**src/rtl/rcvr_param.sv**
```systemverilog
// Serial frame receiver: hunts for a programmable header, then shifts in
// a payload MSB first, with optional parity check and polled ready/overrun.
module rcvr_param #(
    parameter int                    HEAD_WIDTH   = 8,
    parameter logic [HEAD_WIDTH-1:0] HEAD_PATTERN = 8'hA5,
    parameter int                    BODY_WIDTH   = 8,
    parameter int                    PARITY_EN    = 0,
    parameter int                    PARITY_ODD   = 1
) (
    input  logic                  clock,
    input  logic                  reset_n,
    input  logic                  data_in,
    input  logic                  reading,
    output logic                  ready,
    output logic                  overrun,
    output logic                  parity_err,
    output logic [BODY_WIDTH-1:0] data_out
);

    localparam int CW = $clog2(BODY_WIDTH + 1);
    localparam int FW = $clog2(HEAD_WIDTH + 1);
    localparam logic [CW-1:0] LAST     = CW'(BODY_WIDTH - 1);
    localparam logic [FW-1:0] FULL     = FW'(HEAD_WIDTH);
    localparam logic [FW-1:0] FILL_MIN = FW'(HEAD_WIDTH - 1);

    typedef enum logic [1:0] {
        HUNT = 2'd0,
        BODY = 2'd1,
        PAR  = 2'd2
    } state_t;

    state_t                r_state;
    logic [HEAD_WIDTH-1:0] r_win;
    logic [FW-1:0]         r_fill;
    logic [CW-1:0]         r_cnt;
    logic [BODY_WIDTH-1:0] r_body;
    logic                  r_ready;
    logic                  r_overrun;
    logic                  r_perr;
    logic [BODY_WIDTH-1:0] r_data;

    logic [HEAD_WIDTH-1:0] w_win_next;
    logic [BODY_WIDTH-1:0] w_body_next;
    logic                  w_match;
    logic                  w_par_ok;
    logic                  w_done;
    logic                  w_drop;
    logic [BODY_WIDTH-1:0] w_done_data;

    assign w_win_next = {r_win[HEAD_WIDTH-2:0], data_in};

    generate
        if (BODY_WIDTH == 1) begin : g_body1
            assign w_body_next = data_in;
        end else begin : g_bodyn
            assign w_body_next = {r_body[BODY_WIDTH-2:0], data_in};
        end
    endgenerate

    // Sliding compare: the window counts only once it holds a full header.
    assign w_match = (r_fill >= FILL_MIN) && (w_win_next == HEAD_PATTERN);

    assign w_par_ok = ((^{r_body, data_in}) == (PARITY_ODD != 0));

    assign w_done = ((r_state == BODY) && (r_cnt == LAST) && (PARITY_EN == 0))
                 || ((r_state == PAR) && (PARITY_EN != 0) && w_par_ok);

    assign w_drop = (r_state == PAR) && (PARITY_EN != 0) && !w_par_ok;

    assign w_done_data = (r_state == PAR) ? r_body : w_body_next;

    always_ff @(posedge clock or negedge reset_n) begin
        if (!reset_n) begin
            r_state   <= HUNT;
            r_win     <= '0;
            r_fill    <= '0;
            r_cnt     <= '0;
            r_body    <= '0;
            r_ready   <= 1'b0;
            r_overrun <= 1'b0;
            r_perr    <= 1'b0;
            r_data    <= '0;
        end else begin
            case (r_state)
                HUNT: begin
                    r_win <= w_win_next;
                    if (r_fill != FULL) begin
                        r_fill <= r_fill + 1'b1;
                    end
                    if (w_match) begin
                        r_state <= BODY;
                        r_cnt   <= '0;
                    end
                end
                BODY: begin
                    r_body <= w_body_next;
                    r_cnt  <= r_cnt + 1'b1;
                    if (r_cnt == LAST) begin
                        r_cnt   <= '0;
                        r_state <= (PARITY_EN != 0) ? PAR : HUNT;
                        r_win   <= '0;
                        r_fill  <= '0;
                    end
                end
                PAR: begin
                    r_state <= HUNT;
                    r_win   <= '0;
                    r_fill  <= '0;
                    r_cnt   <= '0;
                end
                default: begin
                    r_state <= HUNT;
                    r_win   <= '0;
                    r_fill  <= '0;
                    r_cnt   <= '0;
                end
            endcase

            if (w_done) begin
                r_ready <= 1'b1;
                r_data  <= w_done_data;
            end else if (reading) begin
                r_ready <= 1'b0;
            end

            if (reading) begin
                r_overrun <= 1'b0;
            end else if (w_done && r_ready) begin
                r_overrun <= 1'b1;
            end

            if (reading) begin
                r_perr <= 1'b0;
            end else if (w_drop) begin
                r_perr <= 1'b1;
            end
        end
    end

    assign ready      = r_ready;
    assign overrun    = r_overrun;
    assign parity_err = r_perr;
    assign data_out   = r_data;

endmodule

```
**config.mk**
```make
export PLATFORM = ihp-sg13g2
export DESIGN_NAME = rcvr_param
export DESIGN_NICKNAME = d
export VERILOG_FILES = /design/src/rtl/rcvr_param.sv
export SDC_FILE = /design/constraint.sdc
export NUM_CORES = 1
export LEC_CHECK = 0
export ABC_AREA = 1
export ABC_CLOCK_PERIOD_IN_PS = 1200
export BUFFER_PORTS_ARGS = -buffer_cell sg13g2_buf_2
export CORE_AREA = 24 24 102 105
export CTS_BUF_LIST = sg13g2_buf_16
export DETAILED_ROUTE_END_ITERATION = 12
export DIE_AREA = 0 0 126 129
export SLEW_MARGIN = 30
export SYNTH_ARGS = -nofsm -noshare
export SYNTH_HDL_FRONTEND = slang
export SYNTH_SLANG_ARGS = --single-unit
```
**constraint.sdc**
```tcl
create_clock -name clock -period 1.2 [get_ports clock]
set_input_delay 0.18 -clock clock [delete_from_list [all_inputs] [get_ports clock]]
set_output_delay 0.18 -clock clock [all_outputs]
set_load 0.01 [all_outputs]
```
[Word-level counts from Yosys, hierarchy flattened]
Index checks and enable logic that the tools add are counted.
Storage, ports and cells
  output and inout bits: 11
  word-level logic and storage cells: 44
  register bits: 36
  input bits: 4
Operators by class
  muxes and demuxes: 16
  add/sub/neg operators: 2
  reductions and logical operators: 8
  order comparisons: 1
  equal/unequal tests: 8
Operators with widths (count)
  two-way mux 4 bit: 4
  case mux 4 bit (2 select lines): 2
  case mux 7 bit (2 select lines): 1
  adder 4 x 1 -> 4 bit, second input constant: 2
  == test 8 bit, second input constant: 1
  two-way mux 8 bit: 1
  two-way mux 7 bit: 1
  == test 4 x 3 -> 1 bit, second input constant: 1
  greater-or-equal comparator 4 x 3 -> 1 bit, second input constant: 1
  two-way mux 1 bit: 4
  two-way mux 2 bit: 2
  != test 2 bit, second input constant: 2
  != test 4 bit, second input constant: 1
  case mux 2 bit (2 select lines): 1
  AND reduction 2 bit: 2
  nonzero test 2 bit: 2
  logical AND 1 bit: 3
  == test 2 x 1 -> 1 bit, second input constant: 1
  == test 2 bit, second input constant: 1
  logical NOT 2 bit: 1
  != test 2 x 1 -> 1 bit, second input constant: 1

[Logic depth before layout (Yosys ltp)]
Gate-level depths: netlist (run 1).
  depth in word-level cells: 5
  depth in mapped cells: 7
  gate-level depth less buffers: 7

[Least setup slack after synthesis (run 1)]
Ideal clock, no wire load.
  path kind: reg2reg
  start: register r_cnt[0]
  end: register r_ready (netlist: ready)
  required time: 1074 ps
  clock period less this slack: 968 ps
  setup time: 126 ps
  arrival: 842 ps
  cell stages (with the launch flop): 8
  setup slack: 232 ps
  path buffers: 1
  cells stage by stage: dfrbpq_1 -> nand2_2 -> inv_4 -> nand3_1 -> nor2_2 -> buf_8 -> inv_4 -> o21ai_1
On the way
  cells in the longest elaborated chain, start to end: 3
  elaborated cells on any way between the ends: 4
  classes of those cells: 1 x eq/ne; 1 x mux; 2 x reduce/logical
RTL lines
  start: declaration: RTL line 35  | logic [CW-1:0] r_cnt;
  start signal: assignment: RTL line 97  | r_cnt <= r_cnt + 1'b1;
  == test 4 x 3 -> 1 bit (*): RTL line 65  | assign w_done = ((r_state == BODY) && (r_cnt == LAST) && (PARITY_EN == 0))
  logical AND 1 bit (*): RTL line 65
  two-way mux 1 bit / nonzero test 2 bit (equally long branches)
  end signal: assignment: RTL line 79  | r_ready <= 1'b0;
  end signal: assignment: RTL line 120  | r_ready <= 1'b1;
  end signal: assignment: RTL line 123  | r_ready <= 1'b0;
  end: declaration: RTL line 37  | logic r_ready;
Mark *: on every way between the ends. The rest lies on a longest branch, timed or not.
A chain may end at the register's enable or synchronous reset.

[Worst setup path in the final report (run 1)]
  start: register r_cnt[0]
  end: register r_data[7] (netlist: data_out[7])
On the way
  cells in the longest elaborated chain, start to end: 2
RTL lines
  == test 4 x 3 -> 1 bit: RTL line 65
  logical AND 1 bit: RTL line 65
  end signal: assignment: RTL line 121  | r_data <= w_done_data;
  end: declaration: RTL line 40  | logic [BODY_WIDTH-1:0] r_data;
No other way between the ends.

==> metrics.yaml, run 1 <==
seq_power_share_pct: 50.4
crit_path_start: "r_cnt[0]"
yosys_warnings: 1
drive_gt1_share_pct: 19.3
fin_nets: 191
rows: 20
drv_fanout: 0
syn_inst: 157
fill_cells: 330
drv_cap: 0
postRouteAntennaNets: 0
timing.rr.end: "data_out[7]"
p_per_area_nw_per_um2: 1310
startpoint_type: "flop"
syn2layout_area_growth_pct: 22.5
pwr-share-comb_pct: 14.5
cp.required_ps: 1230
detailed_place_hpwl_um: 3050
post_cts_resized: 0
r2r_slack_ps: 220
max-slew-margin-rel_pct: 90.9
dp_cells: 176
regToRegStartpoint: "r_cnt[0]"
tightest_slew_ps: 228
instances_no_fill: 192
ios: 15
die_h_um: 129
die_x_um: 126
slew_violations: 0
overflow: 0
path_clk_slew_ps: 20
drc: 0
wl_per_cell_um: 20.8
antenna_found_initial: 0
cts_root_buffer: "buf_16"
hold_depth: 2
clock_latency_ps: 160
internal_power_mw: 3.33
vias: 1085
drt_iter0_markers: 22
grt_max_degree: 9
htreeDepth: 3
multiInputGateArea_um2: 840
clockBufferDepth: 2
cts_sinks: 33
critPathCapture: "data_out[7]"
power_leakage_nw: 187
synth_area_leaders: "dfrbpq_1, nand2_1, o21ai_1"
grt_pass1_wl_um: 6570
antenna_cells: 0
synth_cell_type_count: 17
setup_violations: 0
postCtsSetupBuffers: 0
critPathKind: "reg -> reg"
avgViaCountPerCell: 5.65
avgSynthCellArea_um2: 16.9
routed_wl_um: 4000
r2r_cells: 7
finalHoldViolations: 0
ctsHoldBuffers: 0
port-buffer-count: 13
seq_area_frac_synth_pct: 61.0
mostFrequentLayoutCells: "dfrbpq_1, nand2_1, inv_1, o21ai_1"
start_util_pct: 45.1
power.switching_mw: 0.912
total_power_mw: 4.24
fmax_ghz: 1.02
ys_ff_latch: 33
p_clk_share_pct: 35.2
tns_ps: 0
worstPathArrival_ps: 1020
drtPass1Iterations: 4
ir_worst_vdd_uv: 8840
track_usage_pct: 3.75
rsz0062_at_grt: "no"
seqCellArea_um2: 1620
finClkSkew_ps: 2.72
coreArea_um2: 5880
gp_congestion: 0.470
synthesis.area_um2: 2650
syn_nets: 161
tritoncts: "done"
synth_top_area_share_pct: 61.0
power.share.switching_pct: 21.5
endpoint_kind: "flop"
fin_crit_ps: 981
final_common_cell: "dfrbpq_1"
finalCritPeriodShare_pct: 81.8
die_area_um2: 16300
final_core_util_pct: 55.2
first_global_vias: 1140
status: "finished clean"
cts_made_buffers: 9
critical_path_peak_fanout: 8
nWellTaps: 0
hp-class: "in -> reg"
synth_top_cell_by_area: "dfrbpq_1"
cell usage after synthesis:
| library cell | count |
|---|---|
| nand2_2 | 1 |
| nor3_1 | 1 |
| nor2_1 | 15 |
| dfrbpq_1 | 33 |
| buf_1 | 5 |
| a21oi_2 | 8 |
| tielo | 1 |
| nand2b_1 | 4 |
| inv_4 | 2 |
| nand3_1 | 12 |
| inv_1 | 19 |
| nand2_1 | 31 |
| a21oi_1 | 4 |
| buf_8 | 1 |
| nand3b_1 | 1 |
| o21ai_1 | 17 |
| nor2_2 | 2 |
final cells by class:
| type | count | area share (%) |
|---|---|---|
| clock buffers | 9 | 12.6 |
| clock inverters | 7 | 1.17 |
| inverters | 21 | 3.86 |
| multi-input cells | 96 | 25.9 |
| flip-flops and latches | 33 | 49.8 |
| tie cells | 1 | 0.224 |
| repair buffers | 25 | 6.43 |
cells by family (layout without fill, tap and decap cells):
kind of cell    Yosys count  count (layout)  synth area share, %
compound gates           29              29                 11.6
other cells               1               1                0.274
flops                    33              33                 61.0
buf+inv                  27              62                 6.99
simple gates             67              67                 20.1
sequential cells by signal (all words and copies together), names as in the netlist:
name / cells
r_cnt: 4
r_fill: 4
overrun: 1
data_out: 8
ready: 1
r_win: 7
r_state: 1
r_body: 7
metrics by stage:
stage          hold slack (ps)  area, um^2  worst slack, ps
2_1_floorplan              233        2650              232
5_1_grt                    149        3240              113
4_1_cts                    144        3240              196
3_3_place_gp               275        2800              287
3_5_place_dp               280        2800              211
6_report                   158        3240              219
worst min path at each step:
stage                          from   endpoint  slack [ps]
final                       reading    overrun         160
after global placement    r_body[3]  r_body[4]         280
after CTS                   reading    overrun         140
after floorplan             reading    overrun         230
after detailed placement  r_body[2]  r_body[3]         280
after global routing        reading    overrun         150
power groups by stage:
stage / clock [mW] / combinational [mW] / sequential, mW
6_report: 1.49 / 0.613 / 2.14
5_1_grt: 1.56 / 0.701 / 2.17
4_1_cts: 1.52 / 0.617 / 2.14
3_5_place_dp: 0 / 0.613 / 2.15
3_3_place_gp: 0 / 0.593 / 2.13
2_1_floorplan: 0 / 0.469 / 2.10
routing by layer:
layer,wire (um),track usage (%)
Metal2,2130,9.38
Metal3,1800,6.03
Metal4,69,0
Metal5,0,0
critical path: stages (launching register included):
cell	delay, ps
dfrbpq_1	210
nand2_2	80
inv_4	40
nand3_1	120
nor2_2	120
buf_2	170
nor2_1	60
a21oi_2	50
(Power assumes the default switching activity.)
==> run 2, diff against run 1 <==
Settings changed: ABC_AREA 1 to 0, ABC_CLOCK_PERIOD_IN_PS 1200 to 800, CORE_AREA 24 24 102 105 to 24 24 100 103, DIE_AREA 0 0 126 129 to 0 0 124 127, PLACE_DENSITY from default to 0.68.
Clock period 1.2 ns to 0.8 ns, I/O delays scaled along.
==> run 2 against run 1 <==
  * The flow now finishes with violations (setup timing)
  * Non-clock buffer count grew 28
  * Critical path depth shrank 3
  * Critical endpoint is now data_out[4]
  * Maximum frequency grew 15%
  * Combinational power grew 3%
  * Critical path type unchanged
  * Via count shrank 12%
==> metrics.yaml, run 2 <==
finalHoldViolations: 0  # unchanged
start_util_pct: 44.0  # -1.0 points
dr_wl_metal3_um: 1470  # -18%
slew_violations: 0  # unchanged
critPathCapture: "data_out[4]"
die_area_um2: 15700  # -3.1%
detailed_place_hpwl_um: 2850  # -6.8%
largest_register_ffs: 8  # unchanged
place_area_um2: 2890  # +3.2%
tritoncts: "done"
synthesis.area_um2: 2520  # -4.7%
critPathKind: "reg -> reg"
fmax_ghz: 1.17  # +15%
overflow: 0  # unchanged
rows: 20  # unchanged
ys.flop_type: "dfrbpq_1"
finClkSkew_ps: 2.83  # +0.116 ps
antenna_cells: 0  # unchanged
fill_cells: 291  # -12%
setup_violations: 18  # +18
avgSynthCellArea_um2: 22.1  # +31%
cts_sinks: 33  # unchanged
routed_wl_um: 3950  # -1.2%
coreArea_um2: 5730  # -2.5%
clock_latency_ps: 160  # about the same
first_global_vias: 1010  # -11%
cp_slowest_stage_delay_ps: 180  # -30 ps
synth_area_leaders: "dfrbpq_1, mux2_1, a22oi_1"
power_leakage_nw: 176  # -5.9%
drtPass1Iterations: 4  # unchanged
drc: 0  # unchanged
hold_depth: 2  # unchanged
total_power_mw: 5.80  # +37%
dp_cells: 161  # -8.5%
endpoint_kind: "flop"
drt_iter0_markers: 66  # +200%
final.setup.worst_slack_ps: -56.5  # -275 ps
min_from: "reading"
seq_area_frac_synth_pct: 64.1  # +3.0 points
fin_area_um2: 3360  # +3.6%
holdWs_ps: 83.9  # -74.0 ps
tns_ps: -515  # -515 ps
worstPathArrival_ps: 900  # -120 ps
cp.required_ps: 840  # -390 ps
ctsHoldBuffers: 0  # unchanged
port-buffer-count: 13  # unchanged
antenna_found_initial: 0  # unchanged
cts_made_buffers: 9  # unchanged
clockBufferDepth: 2  # unchanged
path_clk_slew_ps: 20  # about the same
synth_top_area_share_pct: 64.1  # +3.0 points
htreeDepth: 3  # unchanged
instances_no_fill: 178  # -7.3%
fin_nets: 177  # -7.3%
finalCritPeriodShare_pct: 107  # +25 points
violations: "setup timing"
crit_path_start: "r_cnt[1]"
wl_per_cell_um: 22.2  # +6.6%
status: "complete, but fails checks"
drv_cap: 0  # unchanged
nWellTaps: 0  # unchanged
tightest_slew_ps: 185  # -42.7 ps
crit_top_cell: "and3_2"
syn_nets: 118  # -27%
timing.rr.end: "data_out[4]"
multiInputGateArea_um2: 791  # -5.8%
yosys_warnings: 1  # unchanged
r2r_cells: 4  # -3
synth_most_common_cell: "dfrbpq_1"
postRouteAntennaNets: 0  # unchanged
track_usage_pct: 3.84  # +0.091 points
avgViaCountPerCell: 5.37  # -5.0%
hp-class: "in -> reg"
yosys-top-cells-count: "dfrbpq_1, mux2_1, inv_1, nand2_1"
rsz0062_at_grt: "yes"
gp_congestion: 0.497  # +5.7%
cp_cell_sequence: "and3_2 > and3_2 > buf_1 > mux2_2"
syn_inst: 114  # -27%
seqCellArea_um2: 1620  # +0.34%
p_per_area_nw_per_um2: 1730  # +32%
mostFrequentLayoutCells: "buf_1, dfrbpq_1, buf_2, inv_1, mux2_1"
ys_ff_latch: 33  # unchanged
ios: 15  # unchanged
final_common_cell: "buf_1"
startpoint_type: "flop"
synth_cell_type_count: 22  # +5
grt_pass1_wl_um: 6380  # -3.0%
wl_metal4_um: 32  # -54%
fin_crit_ps: 856  # -125 ps
crit_path_top_delay_cell: "dfrbpq_2"
die_h_um: 127  # -1.6%
vias: 956  # -12%
r2r_slack_ps: -60  # -280 ps
max-slew-margin-rel_pct: 92.6  # +1.7 points
grt_max_degree: 9  # unchanged
die_x_um: 124  # -1.6%
drv_fanout: 0  # unchanged
drive_gt1_share_pct: 22.5  # +3.2 points
synth_top_cell_by_area: "dfrbpq_1"
regToRegStartpoint: "r_cnt[1]"
cts_root_buffer: "buf_16"
syn2layout_area_growth_pct: 33.1
ir_worst_vdd_uv: 10600  # +20%
drt-metal2-wl_um: 2440  # +15%
critical_path_peak_fanout: 4  # -4
## run 2: cell count changes after synthesis, moves of 3 or more
cell / before / now
a21oi_2: 8 / 1
inv_1: 19 / 9
nand3_1: 12 / 1
nand2_1: 31 / 9
mux2_1: 0 / 15
o21ai_1: 17 / 5
a22oi_1: 0 / 7
nor2_1: 15 / 7
xor2_1: 0 / 3
a21o_1: 0 / 3
## run 2: worst min-delay path by stage
| stage | end | slack, ps |
|---|---|---|
| floorplan | overrun | 180 |
| global placement | overrun | 240 |
| detailed placement | overrun | 240 |
| CTS | overrun | 80 |
| global route | overrun | 80 |
| finish | overrun | 80 |
## run 2: metal layers
layer / part of all wire (%) / global-route usage, % / up-vias
Metal2: 62 / 10.9 / 412
Metal1: - / - / 536
Metal5: 0 / 0 / -
Metal3: 37 / 5.24 / 8
Metal4: 0.81 / 0 / 0
## run 2: logic make-up (layout without fill, tap and decap cells)
family / Yosys count / count (layout) / share of synthesized area (%)
AO/OA/AOI/OAI: 19 / 19 / 7.97
XOR/XNOR: 5 / 5 / 2.88
buffers and inverters: 14 / 78 / 4.67
flip-flops: 33 / 33 / 64.1
multiplexers: 16 / 16 / 11.6
other: 1 / 1 / 0.288
AND/OR/NAND/NOR: 26 / 26 / 8.56
## run 2: per-stage QoR
| step | utilization (%) | setup slack, ps |
|---|---|---|
| floorplan | - | -57.4 |
| global placement | 50.3 | -41.5 |
| detailed placement | 50.3 | -78.8 |
| CTS | 58.3 | -66.1 |
| global route | 58.6 | -96.1 |
| finish | 58.6 | -56.5 |
## run 2: what timing repair did
item	CTS	global route
setup buffers	0	1
gates resized for setup	4	4
setup endpoints to repair	24	26
pin swaps	6	0
## run 2: critical path: cells and delay by family, from the launching register on
family	cells	cell delay [ps]
AND/OR/NAND/NOR	2	300
multiplexers	1	170
buffers and inverters	1	90
flip-flops	1	180
## run 2: where the power goes
part	total, mW	internal (mW)	switching [mW]
combinational	0.630	0.355	0.275
clock	2.26	1.66	0.602
sequential	2.91	2.76	0.154
## run 2: cell type report
cell class                      instances  area share, %
Clock buffer                            9           12.1
Clock inverter                          7           1.13
Inverter                                9           1.51
Multi-Input combinational cell         66           23.5
Sequential cell                        33           48.3
Tie cell                                1          0.216
Timing Repair Buffer                   53           13.2
==> run 3, diff against run 2 <==
Settings changed: CORE_AREA 24 24 100 103 to 24 24 97 107, DIE_AREA 0 0 124 127 to 0 0 121 131, HOLD_SLACK_MARGIN from default to 0.15, PLACE_DENSITY 0.68 to 0.67.
==> run 3 against run 2 <==
  * The run still ends with setup timing unresolved
  * Utilization down 1.1 points
  * Worst setup slack gained 4.2 ps
  * Die area rose by 0.65%
  * Global-route usage shrank 0.16 points
  * Critical endpoint unchanged
  * Largest cell class unchanged
==> metrics.yaml, run 3 (synthesis gave the netlist of run 2 again) <==
antenna_found_initial: 0  # unchanged
status: "complete, but fails checks"
violations: "setup timing"
drive_gt1_share_pct: 22.0  # -0.51 points
path_clk_slew_ps: 20  # about the same
syn2layout_area_growth_pct: 31.9
drtPass1Iterations: 4  # unchanged
detailed_place_hpwl_um: 2840  # -0.34%
seq_power_share_pct: 50.1  # about the same
port-buffer-count: 13  # unchanged
grt_pass1_wl_um: 6310  # -1.1%
critPathKind: "reg -> reg"
cts_made_buffers: 9  # unchanged
track_usage_pct: 3.68  # -0.16 points
avgViaCountPerCell: 5.59  # +4.1%
place_area_um2: 2830  # -2.1%
drv_cap: 0  # unchanged
drt_iter0_markers: 55  # -17%
wl_per_cell_um: 22.6  # +1.8%
pwr-share-comb_pct: 11.1  # +0.2 points
rows: 21  # +5.0%
first_global_vias: 1033  # +2.3%
slew_violations: 0  # unchanged
drv_fanout: 0  # unchanged
fmax_ghz: 1.17  # +0.49%
hp-class: "in -> async"
cts_sinks: 33  # unchanged
power.switching_mw: 1.04  # +1.1%
postRouteAntennaNets: 0  # unchanged
holdWs_ps: 201  # +117 ps
tightest_slew_ps: 215  # +30.5 ps
clockBufferDepth: 2  # unchanged
r2r_slack_ps: -50  # about the same
htreeDepth: 3  # unchanged
crit_path_top_delay_cell: "dfrbpq_2"
final.setup.worst_slack_ps: -52.3  # +4.21 ps
start_util_pct: 43.6  # -0.44 points
power.share.switching_pct: 17.9  # +0.14 points
p_clk_share_pct: 38.8  # about the same
routed_wl_um: 3910  # -1.0%
fill_cells: 307  # +5.5%
r2r_cells: 4  # unchanged
finalHoldViolations: 0  # unchanged
grt_max_degree: 9  # unchanged
power_leakage_nw: 179  # +2.0%
fin_area_um2: 3330  # -0.92%
tns_ps: -420  # +94.8 ps
finClkSkew_ps: 1.64  # -1.19 ps
rsz0062_at_grt: "yes"
critical_path_peak_fanout: 3  # -1
antenna_cells: 0  # unchanged
fin_crit_ps: 852  # -4.21 ps
overflow: 0  # unchanged
crit_top_cell: "and3_2"
cts_root_buffer: "buf_16"
nWellTaps: 0  # unchanged
ios: 15  # unchanged
startpoint_type: "flop"
regToRegStartpoint: "r_cnt[1]"
final_common_cell: "dfrbpq_1"
drc: 0  # unchanged
p_per_area_nw_per_um2: 1750  # +1.2%
endpoint_kind: "flop"
die_area_um2: 15900  # +0.65%
cp_slowest_stage_delay_ps: 180  # about the same
cp_cell_sequence: "and3_2 > and3_2 > buf_2 > mux2_2"
fin_nets: 172  # -2.8%
mostFrequentLayoutCells: "dfrbpq_1, buf_1, buf_2, inv_1, mux2_1"
tritoncts: "done"
setup_violations: 14  # -4
coreArea_um2: 5790  # +1.0%
vias: 967  # +1.2%
cp.required_ps: 840  # about the same
gp_congestion: 0.461  # -7.3%
max-slew-margin-rel_pct: 91.4  # -1.2 points
clock_latency_ps: 160  # about the same
die_x_um: 121  # -2.4%
total_power_mw: 5.82  # +0.32%
largest_register_ffs: 8  # unchanged
timing.rr.end: "data_out[4]"
crit_path_start: "r_cnt[1]"
die_h_um: 131  # +3.1%
worstPathArrival_ps: 890  # about the same
finalCritPeriodShare_pct: 107  # -0.53 points
ir_worst_vdd_uv: 8690  # -18%
internal_power_mw: 4.77  # +0.15%
## run 3: final cells by class
cell class                      instances  area (um^2)  area share (%)
Clock buffer                            9          408            12.3
Inverter                                9         49.0            1.47
Sequential cell                        33         1620            48.7
Tie cell                                1         7.26           0.218
Multi-Input combinational cell         66          793            23.8
Clock inverter                          7         38.1            1.14
Timing Repair Buffer                   48          412            12.4
## run 3: per-stage QoR
stage,worst slack (ps),instances,utilization [%]
after detailed placement,-73.3,153,48.8
after CTS,-52.5,171,57.0
final,-52.3,173,57.5
after floorplan,-57.4,114,-
after global placement,-63.0,153,48.8
after global routing,-73.0,173,57.5
## run 3: worst max-delay path, delay by kind of cell, from the launching register on
| kind | cells | cell delay (ps) |
|---|---|---|
| flip-flops | 1 | 180 |
| AND/OR/NAND/NOR | 2 | 300 |
| buffers and inverters | 1 | 90 |
| multiplexers | 1 | 170 |
## run 3: power groups by stage
stage,clock [mW],combinational (mW),sequential (mW)
2_1_floorplan,0,0.367,2.93
3_3_place_gp,0,0.605,2.90
3_5_place_dp,0,0.624,2.92
4_1_cts,2.28,0.639,2.91
5_1_grt,2.36,0.731,2.95
6_report,2.26,0.643,2.91
## run 3: repair_timing
| item | 4_1_cts | 5_1_grt |
|---|---|---|
| setup buffers | 1 | 2 |
| pin swaps | 5 | 5 |
| hold endpoints to repair | 1 | 0 |
| gates resized for setup | 2 | 4 |
| hold buffers | 1 | 0 |
| setup endpoints to repair | 22 | 27 |
## run 3: metal layers
metal | routed length (um) | track usage, %
Metal2 | 2310 | 9.53
Metal3 | 1570 | 5.58
Metal4 | 34 | 0
Metal5 | 0 | 0
## run 3: worst max-delay path by stage
| stage | to | slack, ps | cells past startpoint |
|---|---|---|---|
| CTS | data_out[3] | -50 | 4 |
| floorplan | data_out[0] | -60 | 4 |
| finish | data_out[4] | -50 | 4 |
| global route | data_out[5] | -70 | 4 |
| global placement | overrun | -60 | 5 |
| detailed placement | overrun | -70 | 5 |
